This design was run with a modified .lib file in place of the original IHP SG13G2 PDK's. Gate delays, capacitances and power were changed (see the excerpt below), so these are not the results of the original IHP SG13G2. The PDK's .lef, .gds and wire RC files are unchanged.

--- src/rtl/hier_rr_dispatcher_if.sv ---
// Handshake bundle between an upstream token source, the dispatcher and its child fan-out.
// The master side drives tokens, child readies and credit returns; the slave side is the dispatcher.
interface hier_rr_dispatcher_if #(
  parameter int NUM_CHILD  = 15,
  parameter int DATA_W     = 32,
  parameter int FIFO_DEPTH = 4
);
  logic                          in_valid;
  logic                          in_ready;
  logic [DATA_W-1:0]             in_data;
  logic [NUM_CHILD-1:0]          out_valid;
  logic [NUM_CHILD-1:0]          out_ready;
  logic [DATA_W-1:0]             out_data;
  logic [NUM_CHILD-1:0]          credit_ret;
  logic [$clog2(FIFO_DEPTH):0]   fifo_level;
  logic                          credit_err;

  modport master (
    output in_valid, in_data, out_ready, credit_ret,
    input  in_ready, out_valid, out_data, fifo_level, credit_err
  );

  modport slave (
    input  in_valid, in_data, out_ready, credit_ret,
    output in_ready, out_valid, out_data, fifo_level, credit_err
  );
endinterface

--- src/rtl/hier_rr_dispatcher.sv ---
// Buffers upstream tokens and hands each to one child, picked round-robin among children
// that still hold credit. Offer register is a two-state FSM; credits are returned by children.
module hier_rr_dispatcher #(
  parameter int NUM_CHILD  = 15,
  parameter int DATA_W     = 32,
  parameter int FIFO_DEPTH = 4,
  parameter int CREDITS    = 2
) (
  input logic               clk,
  input logic               rst_n,
  hier_rr_dispatcher_if.slave bus
);
  localparam int PTR_W = (FIFO_DEPTH > 1) ? $clog2(FIFO_DEPTH) : 1;
  localparam int LVL_W = $clog2(FIFO_DEPTH) + 1;
  localparam int CW    = $clog2(CREDITS + 1);
  localparam int IDX_W = (NUM_CHILD > 1) ? $clog2(NUM_CHILD) : 1;
  localparam logic [CW-1:0]    CRED_MAX  = CW'(CREDITS);
  localparam logic [IDX_W-1:0] LAST_IDX  = IDX_W'(NUM_CHILD - 1);
  localparam logic [IDX_W:0]   NUM_WIDE  = (IDX_W + 1)'(NUM_CHILD);

  typedef enum logic {S_IDLE, S_OFFER} state_t;

  // ---------------- input FIFO ----------------
  logic [DATA_W-1:0] mem [FIFO_DEPTH];
  logic [PTR_W-1:0]  wr_ptr, rd_ptr;
  logic [LVL_W-1:0]  level;
  logic              fifo_full, fifo_empty, push, pop;

  assign fifo_full     = (level == LVL_W'(FIFO_DEPTH));
  assign fifo_empty    = (level == '0);
  assign push          = bus.in_valid && !fifo_full;
  assign bus.in_ready  = !fifo_full;
  assign bus.fifo_level = level;

  // NOTE: sequential state uses non-blocking assignments so every flop samples pre-edge values.
  always_ff @(posedge clk) begin
    if (!rst_n) begin
      wr_ptr <= '0;
      rd_ptr <= '0;
      level  <= '0;
    end else begin
      if (push) wr_ptr <= wr_ptr + PTR_W'(1);
      if (pop)  rd_ptr <= rd_ptr + PTR_W'(1);
      level <= level + LVL_W'(push) - LVL_W'(pop);
    end
  end

  // NOTE: storage array is not reset; pointers and level define which entries are meaningful.
  always_ff @(posedge clk) begin
    if (push) mem[wr_ptr] <= bus.in_data;
  end

  // ---------------- offer register state ----------------
  state_t               state_q, state_d;
  logic [NUM_CHILD-1:0] offer_q, offer_d;
  logic [IDX_W-1:0]     target_q, target_d;
  logic [DATA_W-1:0]    data_q, data_d;
  logic [IDX_W-1:0]     rr_q, rr_d;
  logic                 err_q;

  logic [CW-1:0]        credit_q [NUM_CHILD];
  logic [CW-1:0]        credit_d [NUM_CHILD];
  logic [NUM_CHILD-1:0] hs_vec, eligible, ret_err;
  logic                 hs, found, load;
  logic [IDX_W-1:0]     pick;

  assign bus.out_valid  = offer_q;
  assign bus.out_data   = data_q;
  assign bus.credit_err = err_q;

  // Only the offered child can complete a handshake; other readies are masked out.
  assign hs_vec = offer_q & bus.out_ready;
  assign hs     = |hs_vec;

  // NOTE: every combinational output gets a default first so no path can infer a latch.
  always_comb begin
    ret_err  = '0;
    eligible = '0;
    for (int i = 0; i < NUM_CHILD; i++) begin
      credit_d[i] = credit_q[i];
      case ({hs_vec[i], bus.credit_ret[i]})
        2'b10: credit_d[i] = credit_q[i] - CW'(1);
        2'b01: begin
          if (credit_q[i] == CRED_MAX) ret_err[i] = 1'b1;
          else                         credit_d[i] = credit_q[i] + CW'(1);
        end
        default: ;
      endcase
      eligible[i] = (credit_d[i] != '0);
    end
  end

  always_comb begin
    rr_d = rr_q;
    if (hs) rr_d = (target_q == LAST_IDX) ? '0 : target_q + IDX_W'(1);
  end

  // Scan from the post-handshake pointer, wrapping, and take the first child with credit.
  always_comb begin
    logic [IDX_W:0] sum;
    found = 1'b0;
    pick  = '0;
    sum   = '0;
    for (int k = 0; k < NUM_CHILD; k++) begin
      sum = {1'b0, rr_d} + (IDX_W + 1)'(k);
      if (sum >= NUM_WIDE) sum = sum - NUM_WIDE;
      if (!found && eligible[sum[IDX_W-1:0]]) begin
        found = 1'b1;
        pick  = sum[IDX_W-1:0];
      end
    end
  end

  assign load = !fifo_empty && found && ((state_q == S_IDLE) || hs);
  assign pop  = load;

  always_comb begin
    state_d  = state_q;
    offer_d  = offer_q;
    target_d = target_q;
    data_d   = data_q;
    case (state_q)
      S_IDLE: begin
        if (load) begin
          state_d        = S_OFFER;
          offer_d        = '0;
          offer_d[pick]  = 1'b1;
          target_d       = pick;
          data_d         = mem[rd_ptr];
        end
      end
      S_OFFER: begin
        if (load) begin
          offer_d        = '0;
          offer_d[pick]  = 1'b1;
          target_d       = pick;
          data_d         = mem[rd_ptr];
        end else if (hs) begin
          state_d = S_IDLE;
          offer_d = '0;
        end
      end
      default: begin
        state_d = S_IDLE;
        offer_d = '0;
      end
    endcase
  end

  always_ff @(posedge clk) begin
    if (!rst_n) begin
      state_q  <= S_IDLE;
      offer_q  <= '0;
      target_q <= '0;
      data_q   <= '0;
      rr_q     <= '0;
      err_q    <= 1'b0;
      for (int i = 0; i < NUM_CHILD; i++) credit_q[i] <= CRED_MAX;
    end else begin
      state_q  <= state_d;
      offer_q  <= offer_d;
      target_q <= target_d;
      data_q   <= data_d;
      rr_q     <= rr_d;
      err_q    <= err_q | (|ret_err);
      for (int i = 0; i < NUM_CHILD; i++) credit_q[i] <= credit_d[i];
    end
  end

  a_offer_onehot: assert property (@(posedge clk) disable iff (!rst_n)
    (state_q == S_OFFER) |-> $onehot(offer_q));
  a_idle_quiet: assert property (@(posedge clk) disable iff (!rst_n)
    (state_q == S_IDLE) |-> (offer_q == '0));
endmodule
--- src/flat_wrapper.sv ---
// flat-port wrapper written by rule: the top's interface ports become plain ports
module hier_rr_dispatcher_flat 
#(
  parameter int NUM_CHILD  = 15,
  parameter int DATA_W     = 32,
  parameter int FIFO_DEPTH = 4,
  parameter int CREDITS    = 2
)
  (clk, rst_n, bus_in_valid, bus_in_data, bus_out_ready, bus_credit_ret, bus_in_ready, bus_out_valid, bus_out_data, bus_fifo_level, bus_credit_err);
  hier_rr_dispatcher_if #(.NUM_CHILD(NUM_CHILD), .DATA_W(DATA_W), .FIFO_DEPTH(FIFO_DEPTH)) bus_i ();
  input logic clk;
  input logic rst_n;
  input wire logic [$bits(bus_i.in_valid)-1:0] bus_in_valid;
  input wire logic [$bits(bus_i.in_data)-1:0] bus_in_data;
  input wire logic [$bits(bus_i.out_ready)-1:0] bus_out_ready;
  input wire logic [$bits(bus_i.credit_ret)-1:0] bus_credit_ret;
  output wire logic [$bits(bus_i.in_ready)-1:0] bus_in_ready;
  output wire logic [$bits(bus_i.out_valid)-1:0] bus_out_valid;
  output wire logic [$bits(bus_i.out_data)-1:0] bus_out_data;
  output wire logic [$bits(bus_i.fifo_level)-1:0] bus_fifo_level;
  output wire logic [$bits(bus_i.credit_err)-1:0] bus_credit_err;
  assign bus_i.in_valid = bus_in_valid;
  assign bus_i.in_data = bus_in_data;
  assign bus_i.out_ready = bus_out_ready;
  assign bus_i.credit_ret = bus_credit_ret;
  assign bus_in_ready = bus_i.in_ready;
  assign bus_out_valid = bus_i.out_valid;
  assign bus_out_data = bus_i.out_data;
  assign bus_fifo_level = bus_i.fifo_level;
  assign bus_credit_err = bus_i.credit_err;
  hier_rr_dispatcher #(.NUM_CHILD(NUM_CHILD), .DATA_W(DATA_W), .FIFO_DEPTH(FIFO_DEPTH), .CREDITS(CREDITS)) u_core (.clk(clk), .rst_n(rst_n), .bus(bus_i));
endmodule
--- config.mk ---
export PLATFORM = ihp-sg13g2
export DESIGN_NAME = hier_rr_dispatcher_flat
export DESIGN_NICKNAME = d
export VERILOG_FILES = /design/src/rtl/hier_rr_dispatcher_if.sv /design/src/rtl/hier_rr_dispatcher.sv /design/src/flat_wrapper.sv
export SDC_FILE = /design/constraint.sdc
export NUM_CORES = 1
export LEC_CHECK = 0
export BUFFER_PORTS_ARGS = -buffer_cell sg13g2_buf_4
export CORE_UTILIZATION = 38
export DETAILED_ROUTE_END_ITERATION = 12
export GPL_ROUTABILITY_DRIVEN = 0
export GPL_TIMING_DRIVEN = 0
export LIB_FILES = /design/modified/sg13g2_stdcell_typ_1p20V_25C.lib
export MAX_ROUTING_LAYER = Metal4
export SETUP_SLACK_MARGIN = 0.02
export SLEW_MARGIN = 20
export SYNTH_ARGS = -nofsm -noshare
export SYNTH_HDL_FRONTEND = slang
export SYNTH_SLANG_ARGS = --single-unit
--- constraint.sdc ---
create_clock -name clk -period 4.2 [get_ports clk]
set_input_delay 0.63 -clock clk [delete_from_list [all_inputs] [get_ports clk]]
set_output_delay 0.63 -clock clk [all_outputs]
set_load 0.05 [all_outputs]
--- ihp-sg13g2_excerpts/config.mk ---
# Some lines of ihp-sg13g2/config.mk
# A value set with ?= is a default, which the design's own settings replace.
export DONT_USE_CELLS += \
sg13g2_lgcp_1 \
sg13g2_sighold \
sg13g2_slgcp_1 \
sg13g2_dfrbp_2
export CORE_MARGIN ?= 17.5
export PLACE_DENSITY ?= 0.65
export MIN_ROUTING_LAYER    ?= Metal2
export MAX_ROUTING_LAYER    ?= Metal5
--- ihp-sg13g2_excerpts/tech.lef ---
# Some lines of ihp-sg13g2/lef/sg13g2_tech.lef
LAYER Metal2
  TYPE ROUTING ;
  DIRECTION VERTICAL ;
  PITCH 0.48 ;
  WIDTH 0.20 ;
END Metal2
LAYER Metal3
  TYPE ROUTING ;
  DIRECTION HORIZONTAL ;
  PITCH 0.42 ;
  WIDTH 0.20 ;
END Metal3
LAYER Metal4
  TYPE ROUTING ;
  DIRECTION VERTICAL ;
  PITCH 0.48 ;
  WIDTH 0.20 ;
END Metal4
LAYER Metal5
  TYPE ROUTING ;
  DIRECTION HORIZONTAL ;
  PITCH 0.42 ;
  WIDTH 0.20 ;
END Metal5
# Some lines of ihp-sg13g2/lef/sg13g2_stdcell.lef
SITE CoreSite
  CLASS CORE ;
  SIZE 0.48 BY 3.78 ;
END CoreSite
--- ihp-sg13g2_excerpts/setRC.tcl ---
# Some lines of ihp-sg13g2/setRC.tcl
# kohm/um and pF/um, for estimates until the routed wires are extracted.
set_layer_rc -layer Metal2 -resistance 2.53519E-03 -capacitance 1.69121E-04
set_layer_rc -layer Metal3 -resistance 1.54329E-03 -capacitance 1.82832E-04
set_layer_rc -layer Metal4 -resistance 6.31424E-04 -capacitance 1.66454E-04
set_layer_rc -layer Metal5 -resistance 6.84051E-04 -capacitance 8.57431E-05
set_wire_rc -signal -resistance 2.07259E-03 -capacitance 1.73072E-04
set_wire_rc -clock -resistance 2.48603E-03 -capacitance 1.44812E-04
--- ihp-sg13g2_excerpts/modified/cells.lib ---
/* Modified .lib (not the original IHP SG13G2 values) */
/* An excerpt, not the whole library; the values are the modified ones that the flow read. It holds,
   for a selection of cell families, the type with the most instances after synthesis (run 1). It
   also covers part of the worst setup path after layout (run 1). Some of that path's arcs have
   their delay table, with only the index points near the path's slews and loads. Where several
   tables fit an arc's edges, the slowest sets its delay; tables that set no delay on this path are
   left out. Further tables are examples, with their first few index points only. Everything else is
   left out. */
/* /design/modified/sg13g2_stdcell_typ_1p20V_25C.lib (modified) */
library (sg13g2_stdcell_typ_1p20V_25C) {
  delay_model : table_lookup;
  capacitive_load_unit (1,pf);
  leakage_power_unit : "1pW";
  time_unit : "1ns";
  voltage_unit : "1V";
  input_threshold_pct_fall : 50;
  input_threshold_pct_rise : 50;
  nom_voltage : 1.2;
  output_threshold_pct_fall : 50;
  output_threshold_pct_rise : 50;
  slew_lower_threshold_pct_fall : 20;
  slew_lower_threshold_pct_rise : 20;
  slew_upper_threshold_pct_fall : 80;
  slew_upper_threshold_pct_rise : 80;
  power_lut_template (POWER_7x7ds1) {
    variable_1 : input_transition_time;
    variable_2 : total_output_net_capacitance;
  }
  lu_table_template (TIMING_DELAY_7x7ds1) {
    variable_1 : input_net_transition;
    variable_2 : total_output_net_capacitance;
  }
  power_lut_template (passive_POWER_7x1ds1) {
    variable_1 : input_transition_time;
  }
  cell (sg13g2_a21o_1) {
    area : 12.7008;
    pin (X) {
      direction : "output";
      function : "((A1*A2)+B1)";
      timing () {
        related_pin : "A1";
        timing_sense : positive_unate;
        timing_type : combinational;
        when : "!B1";
        cell_fall (TIMING_DELAY_7x7ds1) {
          index_1 ("0.0966, 0.174");
          index_2 ("0.001, 0.0234");
          values ( \
            "0.117037, 0.178781", \
            "0.136323, 0.199758" \
          );
        }
      }
    }
    pin (A1) {
      direction : "input";
      capacitance : 0.00192948;
    }
    pin (A2) {
      direction : "input";
      capacitance : 0.00199321;
    }
    pin (B1) {
      direction : "input";
      capacitance : 0.00186846;
    }
  }
  cell (sg13g2_a21oi_1) {
    area : 9.072;
    cell_leakage_power : 81.2787;
    pin (Y) {
      direction : "output";
      function : "!((A1*A2)+B1)";
      internal_power () {
        related_pin : "B1";
        rise_power (POWER_7x7ds1) {
          index_1 ("0.0186, 0.0966");
          index_2 ("0.001, 0.0234, 0.039");
          values ( \
            "0.00238116, 0.00285625, 0.00281243", \
            "0.00231805, 0.00259201, 0.00264301" \
          );
        }
      }
    }
    pin (A1) {
      direction : "input";
      capacitance : 0.00213988;
    }
    pin (A2) {
      direction : "input";
      capacitance : 0.00216514;
    }
    pin (B1) {
      direction : "input";
      capacitance : 0.00204359;
    }
  }
  cell (sg13g2_and2_1) {
    area : 9.072;
    cell_leakage_power : 77.0616;
    pin (X) {
      direction : "output";
      function : "(A*B)";
    }
    pin (A) {
      direction : "input";
      capacitance : 0.00183064;
    }
    pin (B) {
      direction : "input";
      capacitance : 0.00182601;
    }
  }
  cell (sg13g2_and4_1) {
    area : 14.5152;
    pin (X) {
      direction : "output";
      function : "(A*B*C*D)";
      timing () {
        related_pin : "D";
        timing_sense : positive_unate;
        timing_type : combinational;
        cell_fall (TIMING_DELAY_7x7ds1) {
          index_1 ("0.0966, 0.174");
          index_2 ("0.001, 0.0234");
          values ( \
            "0.102731, 0.156353", \
            "0.127821, 0.182734" \
          );
        }
      }
    }
    pin (A) {
      direction : "input";
      capacitance : 0.00170623;
    }
    pin (B) {
      direction : "input";
      capacitance : 0.00179697;
    }
    pin (C) {
      direction : "input";
      capacitance : 0.00179366;
    }
    pin (D) {
      direction : "input";
      capacitance : 0.00179939;
    }
  }
  cell (sg13g2_buf_1) {
    area : 7.2576;
    cell_leakage_power : 97.079;
    pin (X) {
      direction : "output";
      function : "A";
      timing () {
        related_pin : "A";
        timing_sense : positive_unate;
        timing_type : combinational;
        cell_rise (TIMING_DELAY_7x7ds1) {
          index_1 ("0.0186, 0.0966, 0.174");
          index_2 ("0.001, 0.0234");
          values ( \
            "0.0611321, 0.141837", \
            "0.102058, 0.18355", \
            "0.127659, 0.210058" \
          );
        }
      }
    }
    pin (A) {
      direction : "input";
      capacitance : 0.00162964;
    }
  }
  cell (sg13g2_dfrbpq_1) {
    area : 48.9888;
    cell_leakage_power : 408.413;
    pin (Q) {
      direction : "output";
      function : "IQ";
      timing () {
        related_pin : "CLK";
        timing_sense : non_unate;
        timing_type : rising_edge;
        cell_rise (TIMING_DELAY_7x7ds1) {
          index_1 ("0.0186, 0.0966, 0.174");
          index_2 ("0.001, 0.0234, 0.039");
          values ( \
            "0.209458, 0.296885, 0.354928", \
            "0.259803, 0.348001, 0.4062", \
            "0.2942, 0.382235, 0.440419" \
          );
        }
      }
    }
    pin (CLK) {
      direction : "input";
      capacitance : 0.00296356;
      internal_power () {
        rise_power (passive_POWER_7x1ds1) {
          index_1 ("0.0186, 0.0966");
          values ( \
            "0.0133666, 0.0128992" \
          );
        }
      }
    }
    pin (D) {
      direction : "input";
      capacitance : 0.00151899;
    }
    pin (RESET_B) {
      direction : "input";
      capacitance : 0.00544273;
    }
    ff (IQ,IQN) {
      clear : "RESET_B'";
      clocked_on : "CLK";
      next_state : "D";
    }
  }
  cell (sg13g2_inv_1) {
    area : 5.4432;
    cell_leakage_power : 47.2524;
    pin (Y) {
      direction : "output";
      function : "!(A)";
      timing () {
        related_pin : "A";
        timing_sense : negative_unate;
        timing_type : combinational;
        cell_rise (TIMING_DELAY_7x7ds1) {
          index_1 ("0.0186, 0.0966");
          index_2 ("0.001, 0.0234, 0.039");
          values ( \
            "0.0215929, 0.0891417, 0.134544", \
            "0.0418251, 0.133748, 0.180959" \
          );
        }
      }
    }
    pin (A) {
      direction : "input";
      capacitance : 0.00301082;
    }
  }
  cell (sg13g2_mux2_1) {
    area : 18.144;
    cell_leakage_power : 130.56;
    pin (X) {
      direction : "output";
      function : "(!S*A0)+(S*A1)";
      internal_power () {
        related_pin : "S";
        rise_power (POWER_7x7ds1) {
          index_1 ("0.0186, 0.0966, 0.174");
          index_2 ("0.001, 0.0234");
          values ( \
            "0.0126167, 0.0131457", \
            "0.0124897, 0.012992", \
            "0.0124464, 0.0128502" \
          );
        }
      }
    }
    pin (A0) {
      direction : "input";
      capacitance : 0.00208541;
    }
    pin (A1) {
      direction : "input";
      capacitance : 0.00216346;
    }
    pin (S) {
      direction : "input";
      capacitance : 0.00378773;
    }
  }
  cell (sg13g2_mux2_2) {
    area : 19.9584;
    pin (X) {
      direction : "output";
      function : "(!S*A0)+(S*A1)";
      timing () {
        related_pin : "S";
        timing_sense : negative_unate;
        timing_type : combinational;
        when : "(A0 * !A1)";
        cell_fall (TIMING_DELAY_7x7ds1) {
          index_1 ("0.0966, 0.174");
          index_2 ("0.001, 0.0468, 0.078");
          values ( \
            "0.20105, 0.28305, 0.322403", \
            "0.223209, 0.305007, 0.344534" \
          );
        }
      }
    }
    pin (A0) {
      direction : "input";
      capacitance : 0.00207906;
    }
    pin (A1) {
      direction : "input";
      capacitance : 0.00215645;
    }
    pin (S) {
      direction : "input";
      capacitance : 0.00378164;
    }
  }
  cell (sg13g2_nand2_1) {
    area : 7.2576;
    cell_leakage_power : 56.8719;
    pin (Y) {
      direction : "output";
      function : "!(A*B)";
    }
    pin (A) {
      direction : "input";
      capacitance : 0.00213559;
    }
    pin (B) {
      direction : "input";
      capacitance : 0.00220381;
    }
  }
  cell (sg13g2_nand4_1) {
    area : 10.8864;
    pin (Y) {
      direction : "output";
      function : "!(A*B*C*D)";
      timing () {
        related_pin : "B";
        timing_sense : negative_unate;
        timing_type : combinational;
        cell_rise (TIMING_DELAY_7x7ds1) {
          index_1 ("0.0186, 0.0966");
          index_2 ("0.001, 0.0234, 0.039");
          values ( \
            "0.0287439, 0.0870842, 0.126937", \
            "0.055096, 0.127118, 0.167961" \
          );
        }
      }
    }
    pin (A) {
      direction : "input";
      capacitance : 0.00212456;
    }
    pin (B) {
      direction : "input";
      capacitance : 0.00222765;
    }
    pin (C) {
      direction : "input";
      capacitance : 0.00224151;
    }
    pin (D) {
      direction : "input";
      capacitance : 0.00221951;
    }
  }
  cell (sg13g2_nor2_1) {
    area : 7.2576;
    cell_leakage_power : 52.2418;
    pin (Y) {
      direction : "output";
      function : "!(A+B)";
    }
    pin (A) {
      direction : "input";
      capacitance : 0.00279743;
    }
    pin (B) {
      direction : "input";
      capacitance : 0.00268554;
    }
  }
  cell (sg13g2_nor4_2) {
    area : 21.7728;
    pin (Y) {
      direction : "output";
      function : "!(A+B+C+D)";
      timing () {
        related_pin : "C";
        timing_sense : negative_unate;
        timing_type : combinational;
        cell_rise (TIMING_DELAY_7x7ds1) {
          index_1 ("0.0966, 0.174");
          index_2 ("0.001, 0.0468");
          values ( \
            "0.13935, 0.475081", \
            "0.158607, 0.50447" \
          );
        }
      }
    }
    pin (A) {
      direction : "input";
      capacitance : 0.00529817;
    }
    pin (B) {
      direction : "input";
      capacitance : 0.00525979;
    }
    pin (C) {
      direction : "input";
      capacitance : 0.0052183;
    }
    pin (D) {
      direction : "input";
      capacitance : 0.00509125;
    }
  }
  cell (sg13g2_o21ai_1) {
    area : 9.072;
    cell_leakage_power : 84.8488;
    pin (Y) {
      direction : "output";
      function : "!((A1+A2)*B1)";
      timing () {
        related_pin : "B1";
        timing_sense : negative_unate;
        timing_type : combinational;
        when : "(!A1 * A2)";
        cell_fall (TIMING_DELAY_7x7ds1) {
          index_1 ("0.0186, 0.0966");
          index_2 ("0.001, 0.0234, 0.039");
          values ( \
            "0.0345017, 0.141726, 0.214344", \
            "0.0579901, 0.186343, 0.260054" \
          );
        }
      }
    }
    pin (A1) {
      direction : "input";
      capacitance : 0.00259609;
    }
    pin (A2) {
      direction : "input";
      capacitance : 0.00257226;
    }
    pin (B1) {
      direction : "input";
      capacitance : 0.00247142;
    }
  }
  cell (sg13g2_or2_1) {
    area : 9.072;
    cell_leakage_power : 59.7454;
    pin (X) {
      direction : "output";
      function : "(A+B)";
    }
    pin (A) {
      direction : "input";
      capacitance : 0.00192563;
    }
    pin (B) {
      direction : "input";
      capacitance : 0.00179175;
    }
  }
  cell (sg13g2_or3_1) {
    area : 12.7008;
    pin (X) {
      direction : "output";
      function : "(A+B+C)";
      timing () {
        related_pin : "C";
        timing_sense : positive_unate;
        timing_type : combinational;
        cell_fall (TIMING_DELAY_7x7ds1) {
          index_1 ("0.0966, 0.174, 0.3294");
          index_2 ("0.0234, 0.039");
          values ( \
            "0.255678, 0.300642", \
            "0.284431, 0.329952", \
            "0.328346, 0.373948" \
          );
        }
      }
    }
    pin (A) {
      direction : "input";
      capacitance : 0.0020235;
    }
    pin (B) {
      direction : "input";
      capacitance : 0.00197155;
    }
    pin (C) {
      direction : "input";
      capacitance : 0.0018744;
    }
  }
  cell (sg13g2_tiehi) {
    area : 7.2576;
    cell_leakage_power : 28.4524;
    pin (L_HI) {
      direction : "output";
      function : "1";
    }
  }
  cell (sg13g2_xnor2_1) {
    area : 14.5152;
    cell_leakage_power : 95.4358;
    pin (Y) {
      direction : "output";
      function : "!(A^B)";
      timing () {
        related_pin : "A";
        timing_sense : non_unate;
        timing_type : combinational;
        cell_rise (TIMING_DELAY_7x7ds1) {
          index_1 ("0.0186, 0.0966");
          index_2 ("0.001, 0.0234");
          values ( \
            "0.0679951, 0.233019", \
            "0.102422, 0.273229" \
          );
        }
      }
    }
    pin (A) {
      direction : "input";
      capacitance : 0.00573423;
    }
    pin (B) {
      direction : "input";
      capacitance : 0.00519008;
    }
  }
}
Results with the modified .lib:
Use of the excerpt's cells after synthesis (run 1)
{"cell": "buf_1", "count": 245, "total_area_um2": 1778.1}
{"cell": "dfrbpq_1", "count": 222, "total_area_um2": 10875.5}
{"cell": "a21oi_1", "count": 201, "total_area_um2": 1823.5}
{"cell": "nand2_1", "count": 190, "total_area_um2": 1378.9}
{"cell": "mux2_1", "count": 186, "total_area_um2": 3374.8}
{"cell": "o21ai_1", "count": 178, "total_area_um2": 1614.8}
{"cell": "nor2_1", "count": 125, "total_area_um2": 907.2}
{"cell": "a21o_1", "count": 71, "total_area_um2": 901.8}
{"cell": "and2_1", "count": 65, "total_area_um2": 589.7}
{"cell": "inv_1", "count": 45, "total_area_um2": 244.9}
{"cell": "nand4_1", "count": 33, "total_area_um2": 359.3}
{"cell": "xnor2_1", "count": 32, "total_area_um2": 464.5}
{"cell": "or2_1", "count": 22, "total_area_um2": 199.6}
{"cell": "and4_1", "count": 20, "total_area_um2": 290.3}
{"cell": "or3_1", "count": 11, "total_area_um2": 139.7}
{"cell": "nor4_2", "count": 7, "total_area_um2": 152.4}
{"cell": "tiehi", "count": 1, "total_area_um2": 7.3}
{"cell": "types not in the excerpt (23)", "count": 749, "total_area_um2": 10241.9}
{"cell": "total", "count": 2403, "total_area_um2": 35344.1}

Cell delays on the worst setup path of the routed design (run 1)
Extracted parasitics: loads include the wires, and delays are computed at the effective capacitance, not at the whole load.
{"block": "layout_launch", "kind": "input -> register", "port_arrival_ns": 0.6300}
{"cell": "buf_4", "arc": "A->X", "edges": "rise->rise", "input_wire_delay_ns": 0.0001, "in_slew_ns": 0.0002, "fanout": 4, "load_pF": 0.0219, "arc_delay_ns": 0.0954}
{"cell": "a22oi_1", "arc": "A2->Y", "edges": "rise->fall", "input_wire_delay_ns": 0.0014, "in_slew_ns": 0.0456, "fanout": 2, "load_pF": 0.0130, "arc_delay_ns": 0.1059}
{"cell": "and4_1", "arc": "D->X", "edges": "fall->fall", "input_wire_delay_ns": 0.0012, "in_slew_ns": 0.0985, "fanout": 1, "load_pF": 0.0087, "arc_delay_ns": 0.1215}
{"cell": "buf_8", "arc": "A->X", "edges": "fall->fall", "input_wire_delay_ns": 0.0007, "in_slew_ns": 0.0360, "fanout": 7, "load_pF": 0.0613, "arc_delay_ns": 0.1084}
{"cell": "buf_8", "arc": "A->X", "edges": "fall->fall", "input_wire_delay_ns": 0.0119, "in_slew_ns": 0.0526, "fanout": 3, "load_pF": 0.0290, "arc_delay_ns": 0.1089}
{"cell": "buf_4", "arc": "A->X", "edges": "fall->fall", "input_wire_delay_ns": 0.0017, "in_slew_ns": 0.0331, "fanout": 8, "load_pF": 0.0552, "arc_delay_ns": 0.1262}
{"cell": "buf_8", "arc": "A->X", "edges": "fall->fall", "input_wire_delay_ns": 0.0057, "in_slew_ns": 0.0717, "fanout": 3, "load_pF": 0.0422, "arc_delay_ns": 0.1251}
{"cell": "buf_8", "arc": "A->X", "edges": "fall->fall", "input_wire_delay_ns": 0.0031, "in_slew_ns": 0.0396, "fanout": 8, "load_pF": 0.0849, "arc_delay_ns": 0.1224}
{"cell": "buf_8", "arc": "A->X", "edges": "fall->fall", "input_wire_delay_ns": 0.0040, "in_slew_ns": 0.0591, "fanout": 3, "load_pF": 0.0145, "arc_delay_ns": 0.1071}
{"cell": "buf_2", "arc": "A->X", "edges": "fall->fall", "input_wire_delay_ns": 0.0007, "in_slew_ns": 0.0275, "fanout": 3, "load_pF": 0.0243, "arc_delay_ns": 0.1176}
{"cell": "buf_2", "arc": "A->X", "edges": "fall->fall", "input_wire_delay_ns": 0.0011, "in_slew_ns": 0.0606, "fanout": 8, "load_pF": 0.0668, "arc_delay_ns": 0.1989}
{"cell": "a221oi_1", "arc": "A1->Y", "edges": "fall->rise", "input_wire_delay_ns": 0.0017, "in_slew_ns": 0.1372, "fanout": 2, "load_pF": 0.0492, "arc_delay_ns": 0.5497}
{"cell": "o21ai_1", "arc": "A1->Y", "edges": "rise->fall", "input_wire_delay_ns": 0.0092, "in_slew_ns": 0.6322, "fanout": 1, "load_pF": 0.0053, "arc_delay_ns": 0.1957}
{"cell": "a21o_1", "arc": "A1->X", "edges": "fall->fall", "input_wire_delay_ns": 0.0003, "in_slew_ns": 0.1372, "fanout": 1, "load_pF": 0.0048, "arc_delay_ns": 0.1377}
{"cell": "nand4_1", "arc": "B->Y", "edges": "fall->rise", "input_wire_delay_ns": 0.0003, "in_slew_ns": 0.0334, "fanout": 1, "load_pF": 0.0046, "arc_delay_ns": 0.0433}
{"cell": "o21ai_1", "arc": "B1->Y", "edges": "rise->fall", "input_wire_delay_ns": 0.0002, "in_slew_ns": 0.0468, "fanout": 2, "load_pF": 0.0146, "arc_delay_ns": 0.1120}
{"cell": "nand2_1", "arc": "A->Y", "edges": "fall->rise", "input_wire_delay_ns": 0.0013, "in_slew_ns": 0.1340, "fanout": 1, "load_pF": 0.0026, "arc_delay_ns": 0.0511}
{"cell": "buf_1", "arc": "A->X", "edges": "rise->rise", "input_wire_delay_ns": 0.0002, "in_slew_ns": 0.0396, "fanout": 5, "load_pF": 0.0230, "arc_delay_ns": 0.1507}
{"cell": "mux2_2", "arc": "S->X", "edges": "rise->fall", "input_wire_delay_ns": 0.0015, "in_slew_ns": 0.1235, "fanout": 1, "load_pF": 0.0230, "arc_delay_ns": 0.2468}
{"cell": "nand3_1", "arc": "A->Y", "edges": "fall->rise", "input_wire_delay_ns": 0.0025, "in_slew_ns": 0.0708, "fanout": 1, "load_pF": 0.0048, "arc_delay_ns": 0.0501}
{"cell": "nand3_1", "arc": "A->Y", "edges": "rise->fall", "input_wire_delay_ns": 0.0003, "in_slew_ns": 0.0390, "fanout": 2, "load_pF": 0.0132, "arc_delay_ns": 0.1160}
{"cell": "or3_1", "arc": "C->X", "edges": "fall->fall", "input_wire_delay_ns": 0.0008, "in_slew_ns": 0.1194, "fanout": 2, "load_pF": 0.0244, "arc_delay_ns": 0.2656}
{"cell": "nor4_2", "arc": "C->Y", "edges": "fall->rise", "input_wire_delay_ns": 0.0029, "in_slew_ns": 0.1137, "fanout": 4, "load_pF": 0.0222, "arc_delay_ns": 0.2995}
{"cell": "a21o_1", "arc": "A2->X", "edges": "rise->rise", "input_wire_delay_ns": 0.0021, "in_slew_ns": 0.2918, "fanout": 1, "load_pF": 0.0052, "arc_delay_ns": 0.1762}
{"block": "layout_path_end", "t_arrival_ns": 4.4175, "required_time_ns": 4.3638, "slack_ns": -0.0537}

Results with the modified .lib:
==> reports/results.md, run 1 <==
## Final layout
- 5426 — Filler Cells Inserted
- 22.6% — area overhead of the layout relative to synthesis
- 3057 — layout net count
- 0 — Antenna Diode Count
- 16.2% — fraction of final layout cells with drive strength greater than 1

## Power
- 426 mW/mm^2 — Cell Pwr Density
- 9.58 mV — IR drop worst, VDD
- 7030 uW — P_sw
- 1.82 uW — leakage
- 8.5% — Clock Power Share
- 11500 uW — internal cell power
- 66.2% — Gate power share
- 25.3% — register share of total power
- 38.0% — fraction of power spent switching nets

## Synthesis
- 21.1% — simple-gate area share of the yosys netlist
- 2 — number of warning messages in the yosys log
- 40 — Yosys cell types
- 222 — post-synthesis register bit count
- 0.0353 sq mm — post-synthesis instance area
- simple AND/OR/NAND/NOR gates — largest family of logic cells by synthesized area
- 14.7 sq um — average cell area after synthesis
- 30.8% — sequential element share of the synthesized area
- 17.9% — synthesized-area fraction occupied by ao, oa, aoi and oai cells
- 2403 — count of mapped cells out of synthesis
- 2.01% — synthesized-area fraction occupied by xor and xnor cells
- 14.2% — mux contribution to synthesized area

## Clock network
- sg13g2_buf_16 — Clock Root Buffer
- done — TritonCTS clock tree
- 0.03 ns — clock transition time at the flip-flop clock pins of the worst setup and hold paths
- 33 — TritonCTS buffer count
- 2 — H-tree levels
- 3 — maximum clock insertion buffer count
- 222 — sinks on the clock net
- 0.32 ns — Clk Latency, worst-skew pair

## Setup path
- 10 — crit path buf inv count
- 0.55 ns — CP max stage delay
- flip-flop — Worst Setup End Kind
- buf_4, a22oi_1, and4_1, buf_8, buf_8, buf_4, buf_8, buf_8, buf_8, buf_2, buf_2, a221oi_1, o21ai_1, a21o_1, nand4_1, o21ai_1, nand2_1, buf_1, mux2_2, nand3_1, nand3_1, or3_1, nor4_2, a21o_1 — Cell Chain, Critical Path
- input pin — Worst setup SP type
- 8 — maximum fanout along the worst path
- sg13g2_a221oi_1 — crit path max-delay cell type
- in -> reg — CP Class
- compound AO/OA/AOI/OAI gates — top cell family by delay on the critical path
- sg13g2_buf_8 — Most common cell on crit path
- 4.42 ns — crit path DAT
- 4.36 ns — worst endpoint required time

## Route
- 17.9 mm — Metal4 wire length
- 7.27 — ratio of routed vias to standard cells
- 118 mm — total wire length
- 13 — iteration count of the initial detailed-routing pass
- 21800 — via count
- 182 — residual DRC count
- 3849 — number of DRC violations after detailed-routing iteration 0
- 51.9 mm — Metal3 Wirelength
- 48.0 mm — sum of routed wire segments on Metal2
- 0 — number of routed nets with antenna violations
- 39.4 um — per-cell routed wire length
- Metal4 — top sig layer

## Timing
- 0 — number of failing hold endpoints at the final stage
- 74.8% — worst slew margin relative to its limit
- 0.632 ns — Slew @ Worst Pin
- 0.364 ns — post-route worst hold slack
- 0.235 GHz — maximum achievable frequency
- yes — setup repair after global routing missed its margin
- 101% — period utilisation layout
- 4.25 ns — post-layout min period
- 21 — final setup violation count
- 0.0195 ns — Setup Skew
- -0.0537 ns — final worst slack
- 0 — number of max-fanout violations in the final report
- 0 — max-slew violation count

## Flow run
- 0 — max-cap viol count

## Floorplan
- 0.0920 sq mm — Core Box Area
- 80 — row count
- 340 um — floorplan die width
- 0 — TAP cells
- 0.116 sq mm — Total Die Area
- 117 — I/O pin cnt
- 38.4% — Starting Density
- 340 um — vertical extent of the die

## Global routing
- 9 — largest net degree at the start of global routing
- 17.4% — Total Routing Usage GR
- 0 — Remaining Overflow, GRT
- 0 — number of antenna violations at the first check in global routing
- 20600 — vias in the first global route
- 166 mm — wire length of the first global-routing pass

## Min path
- reg -> reg — class of the worst hold path

## Placement
- -2.04 ns — pre-CTS WS
- 93.3 mm — total half-perimeter wirelength after legalization and detailed placement
- 65 — count of input and output buffers

## Status
- DRC, setup timing — violated checks
- finished with violations — result of the run

-- power groups by stage --
stage | Clock [uW] | Combinational [uW] | Sequential (uW)
6_report | 1570 | 12200 | 4670
3_5_place_dp | 0 | 9970 | 4710
3_3_place_gp | 0 | 9570 | 4680
5_1_grt | 1670 | 12600 | 4720
2_1_floorplan | 0 | 6600 | 4870
4_1_cts | 1590 | 10500 | 4680
-- registers in the layout, summed over array words and instances (netlist names) --
| name | flops |
|---|---|
| u_core.bus.out_data | 32 |
| u_core.bus.credit_err | 1 |
| u_core.state_q | 1 |
| u_core.target_q | 4 |
| u_core.wr_ptr | 2 |
| u_core.rr_q | 4 |
| u_core.bus.out_valid | 15 |
| u_core.mem | 128 |
| u_core.rd_ptr | 2 |
| u_core.bus.fifo_level | 3 |
| u_core.credit_q | 30 |
-- cell usage after synthesis (all sizes together) --
library cell / number / area share [%]
a21o: 72 / 2.6
a21oi: 204 / 5.3
a221oi: 88 / 3.6
a22oi: 59 / 1.8
and2: 65 / 1.7
and3: 24 / 0.86
and4: 20 / 0.82
buf: 440 / 13
dfrbpq: 222 / 31
inv: 46 / 0.71
mux2: 186 / 9.5
mux4: 43 / 4.6
nand2: 191 / 3.9
nand2b: 68 / 1.7
nand3: 94 / 2.4
nand3b: 19 / 0.68
nand4: 33 / 1.0
nor2: 132 / 2.8
nor2b: 40 / 1.0
nor3: 58 / 1.7
nor4: 28 / 1.1
o21ai: 178 / 4.6
or2: 22 / 0.56
or3: 11 / 0.40
or4: 10 / 0.41
tiehi: 1 / 0.021
xnor2: 32 / 1.3
xor2: 17 / 0.70
-- timing repair --
item                                    CTS  global route
hold buffers                              0             0
endpoints found under the setup margin   57            56
pin swaps                                31            68
gates resized for setup                 134           169
setup buffers                            74            76
-- worst paths after layout --
check | from | end | slack (ns) | cells after the start
hold / removal | u_core.bus.out_data[9]$_SDFFE_PN0P_ | u_core.bus.out_data[9]$_SDFFE_PN0P_ | 0.36 | 2
hold reg to reg | u_core.bus.out_data[9]$_SDFFE_PN0P_ | u_core.bus.out_data[9]$_SDFFE_PN0P_ | 0.36 | 2
setup reg to reg | u_core.rr_q[0]$_SDFF_PN0_ | u_core.bus.out_valid[3]$_SDFFE_PN0P_ | -0.03 | 26
setup / recovery | bus_out_ready[13] | u_core.bus.out_valid[0]$_SDFFE_PN0P_ | -0.05 | 24
-- tightest hold or removal path, stage by stage, from the launching register on --
cell and delay, ns:
sg13g2_dfrbpq_1 0.23, sg13g2_nand2b_1 0.04, sg13g2_a21oi_1 0.05
-- cell type report --
cell class,instances,area [sq um],area share (%)
Inverter,46,252,0.582
Clock buffer,34,1520,3.51
Sequential cell,222,10900,25.1
Multi-Input combinational cell,1694,19700,45.5
Tie cell,222,1610,3.72
Timing Repair Buffer,340,4360,10.1
Buffer,433,5000,11.5
-- layout by cell type (no fill, tap or decap), types with 17 or more instances in the layout --
master and instances:
sg13g2_mux2_1 184, sg13g2_a21oi_2 19, sg13g2_buf_1 398, sg13g2_inv_1 45, sg13g2_and3_1 24, sg13g2_and4_1 20, sg13g2_or2_1 22, sg13g2_nand3b_1 19
sg13g2_dfrbpq_1 215, sg13g2_mux4_1 43, sg13g2_nand2b_1 67, sg13g2_nand3_1 94, sg13g2_buf_16 68, sg13g2_o21ai_1 178, sg13g2_tiehi 222, sg13g2_nand2_1 187
sg13g2_a21o_1 69, sg13g2_a22oi_1 59, sg13g2_buf_2 130, sg13g2_nor3_1 44, sg13g2_xnor2_1 32, sg13g2_nor2_1 122, sg13g2_nand4_1 33, sg13g2_and2_1 65
sg13g2_buf_8 73, sg13g2_xor2_1 17, sg13g2_nor2b_1 37, sg13g2_a21oi_1 185, sg13g2_buf_4 138, sg13g2_a221oi_1 88
-- routing by layer --
layer   track usage, %  up-vias
Metal5               -        -
Metal4            2.16        0
Metal3            20.6     2329
Metal2            28.5     9855
Metal1               -     9566
-- per-stage QoR --
stage / setup TNS (ns) / power [uW] / util (%) / area (sq um) / instances
floorplan: 0 / 11500 / - / 37000 / 2624
global placement: -9.92 / 14200 / 41.2 / 37900 / 2689
detailed placement: -101.55 / 14700 / 42.3 / 39000 / 2835
CTS: 0 / 16800 / 45.3 / 41600 / 2941
global route: -0.0729 / 19000 / 47.1 / 43300 / 2991
finish: -0.422 / 18500 / 47.1 / 43300 / 2991
-- logic make-up (layout without fill, tap and decap cells) --
| family | Yosys count | in the layout |
|---|---|---|
| other cells | 1 | 222 |
| buf+inv | 486 | 853 |
| compound gates | 601 | 601 |
| mux | 229 | 229 |
| flops | 222 | 222 |
| xor+xnor | 49 | 49 |
| simple gates | 815 | 815 |
(Power assumes the default switching activity.)
==> run 2, diff against run 1 <==
--- a/config.mk
+++ b/config.mk
@@ -6,7 +6,8 @@
 export NUM_CORES = 1
 export LEC_CHECK = 0
 export BUFFER_PORTS_ARGS = -buffer_cell sg13g2_buf_4
-export CORE_UTILIZATION = 38
+export CORE_UTILIZATION = 45
+export CTS_BUF_LIST = sg13g2_buf_8
 export DETAILED_ROUTE_END_ITERATION = 12
 export GPL_ROUTABILITY_DRIVEN = 0
 export GPL_TIMING_DRIVEN = 0
==> constraint.sdc (replaced) <==
create_clock -name clk -period 4.2 [get_ports clk]
set_input_delay 0.84 -clock clk [delete_from_list [all_inputs] [get_ports clk]]
set_output_delay 0.84 -clock clk [all_outputs]
set_load 0.05 [all_outputs]
Results with the modified .lib:
==> reports/results.md, run 2 (synthesis gave the netlist of run 1 again) <==
## Timing
- 0.231 GHz — maximum achievable frequency, -1.6%
- 52 — final setup violation count, +150%
- yes — setup repair after global routing missed its margin
- 4.32 ns — post-layout min period, +0.0696 ns
- 0 — max-slew violation count, unchanged
- 0 — number of failing hold endpoints at the final stage, unchanged
- 0.0122 ns — Setup Skew, -0.00729 ns
- 0.511 ns — Slew @ Worst Pin, -0.121 ns
- 0 — number of max-fanout violations in the final report, unchanged
- 79.6% — worst slew margin relative to its limit, +4.8 points
- -0.123 ns — final worst slack, -0.0696 ns
- 103% — period utilisation layout, +1.7 points

## Placement
- 0.0390 sq mm — placement-stage cell area, unchanged
- 65 — count of input and output buffers, unchanged
- 94.0 mm — total half-perimeter wirelength after legalization and detailed placement, +0.77%
- -2.32 ns — pre-CTS WS, -0.277 ns

## Floorplan
- 45.8% — Starting Density, +7.4 points
- 315 um — vertical extent of the die, -7.3%
- 0 — TAP cells, unchanged
- 73 — row count, -8.8%
- 117 — I/O pin cnt, unchanged
- 0.0772 sq mm — Core Box Area, -16%
- 0.0994 sq mm — Total Die Area, -14%
- 315 um — floorplan die width, -7.3%

## Setup path
- 8 — maximum fanout along the worst path, unchanged
- 4.50 ns — crit path DAT, +0.08 ns
- sg13g2_buf_8 — Most common cell on crit path
- 0.25 ns — CP max stage delay, -0.30 ns
- sg13g2_nor3_2 — crit path max-delay cell type
- input pin — Worst setup SP type
- 4.38 ns — worst endpoint required time, +0.02 ns
- in -> reg — CP Class
- flip-flop — Worst Setup End Kind

## Flow run
- 0 — max-cap viol count, unchanged

## Clock network
- 0.36 ns — Clk Latency, worst-skew pair, +0.04 ns
- done — TritonCTS clock tree
- 0 — CTS Hold Buffers Added, unchanged
- 3 — H-tree levels, +1
- sg13g2_buf_8 — Clock Root Buffer
- 3 — maximum clock insertion buffer count, unchanged
- 0.04 ns — clock transition time at the flip-flop clock pins of the worst setup and hold paths, about the same
- 222 — sinks on the clock net, unchanged
- 39 — TritonCTS buffer count, +18%

## Final layout
- 391 x sg13g2_buf_1, 222 x sg13g2_dfrbpq_1, 222 x sg13g2_tiehi, 184 x sg13g2_mux2_1, 178 x sg13g2_o21ai_1 — most frequent cells in the layout
- 18.2% — fraction of final layout cells with drive strength greater than 1, +2.0 points
- 56.5% — end-of-flow core utilization, +9.4 points
- 23.4% — area overhead of the layout relative to synthesis
- 0.0436 sq mm — area of all placed cells without fillers, +0.67%
- 3063 — layout net count, +0.20%
- sg13g2_buf_1 — most frequent standard cell in the layout excluding fill and tap cells
- u_core.mem — most flop-heavy register
- 0 — Antenna Diode Count, unchanged
- 128 — flip-flop count of the largest register, all copies and words added, unchanged
- 4275 — Filler Cells Inserted, -21%

## Power
- 7230 uW — P_sw, +3.0%
- 6.4% — Clock Power Share, -2.1 points
- 68.9% — Gate power share, +2.7 points
- 24.8% — register share of total power, -0.5 points
- 11600 uW — internal cell power, +0.99%
- 431 mW/mm^2 — Cell Pwr Density, +1.1%
- 11.7 mV — IR drop worst, VDD, +22%
- 38.5% — fraction of power spent switching nets, +0.46 points
- 1.35 uW — leakage, -25%

## Global routing
- 0 — Remaining Overflow, GRT, unchanged
- 0 — number of antenna violations at the first check in global routing, unchanged
- 20500 — vias in the first global route, -0.52%
- 9 — largest net degree at the start of global routing, unchanged
- 167 mm — wire length of the first global-routing pass, +0.77%
- 20.7% — Total Routing Usage GR, +3.4 points

## Route
- 0 — residual DRC count, -100%
- 0 — number of routed nets with antenna violations, unchanged
- 13 — iteration count of the initial detailed-routing pass, unchanged
- 3309 — number of DRC violations after detailed-routing iteration 0, -14%
- 118 mm — total wire length, +0.53%
- 21800 — via count, +0.42%
- 7.27 — ratio of routed vias to standard cells, about the same
- 39.4 um — per-cell routed wire length, about the same

## Status
- finished with violations — result of the run
- setup timing — violated checks

## Min path
- reg -> reg — class of the worst hold path

-- run 2: layer usage --
layer	wire length (um)	track usage [%]
Metal5	0	-
Metal4	17700	2.18
Metal3	52900	24.8
Metal2	47800	34.2
-- run 2: area by class of cell --
type / count / area (sq um) / area share [%]
multi-input combinational: 1694 / 20000 / 45.8
sequential: 222 / 10900 / 24.9
buffer: 427 / 5090 / 11.7
timing repair buffer: 346 / 4780 / 10.9
tie: 222 / 1610 / 3.69
clock buffer: 42 / 991 / 2.27
inverter: 46 / 252 / 0.578
clock inverter: 7 / 43.5 / 0.0998
-- run 2: final timing paths --
| path | start | endpoint | slack [ns] | cells past startpoint |
|---|---|---|---|---|
| worst max-delay path | bus_out_ready[8] | u_core.bus.out_data[19]$_SDFFE_PN0P_ | -0.12 | 28 |
| worst min-delay path | u_core.bus.out_data[4]$_SDFFE_PN0P_ | u_core.bus.out_data[4]$_SDFFE_PN0P_ | 0.36 | 2 |
| worst max register to register | u_core.rr_q[1]$_SDFF_PN0_ | u_core.bus.out_data[19]$_SDFFE_PN0P_ | -0.01 | 26 |
| worst min register to register | u_core.bus.out_data[4]$_SDFFE_PN0P_ | u_core.bus.out_data[4]$_SDFFE_PN0P_ | 0.36 | 2 |
-- run 2: metrics by stage --
| step | setup TNS (ns) | hold slack [ns] | power (uW) | std cells |
|---|---|---|---|---|
| after floorplan | 0 | 0.368 | 11500 | 2624 |
| after detailed placement | -115.32 | 0.355 | 14700 | 2835 |
| after global placement | -21.36 | 0.353 | 14300 | 2689 |
| final | -3.99 | 0.364 | 18800 | 3006 |
| after CTS | 0 | 0.370 | 16900 | 2954 |
| after global routing | -5.53 | 0.384 | 19300 | 3006 |
-- run 2: repair_timing --
action,4_1_cts,5_1_grt
endpoints found under the setup margin,57,56
setup buffers,74,75
cloned,0,0
hold endpoints to repair,0,0
resized for setup,204,190
pin swaps,49,110
-- run 2: power by group through the flow --
stage	Clock (uW)	Combinational (uW)	Sequential, uW
floorplan	0	6600	4870
global placement	0	9600	4670
detailed placement	0	10000	4700
CTS	1210	11100	4660
global route	1300	13300	4700
finish	1190	13000	4650
-- run 2: worst max-delay path: cells and delay by family --
family / cells / cell delay, ns
AND/OR/NAND/NOR: 8 / 1.18
AO/OA/AOI/OAI: 4 / 0.41
buffers and inverters: 15 / 1.84
multiplexers: 1 / 0.24
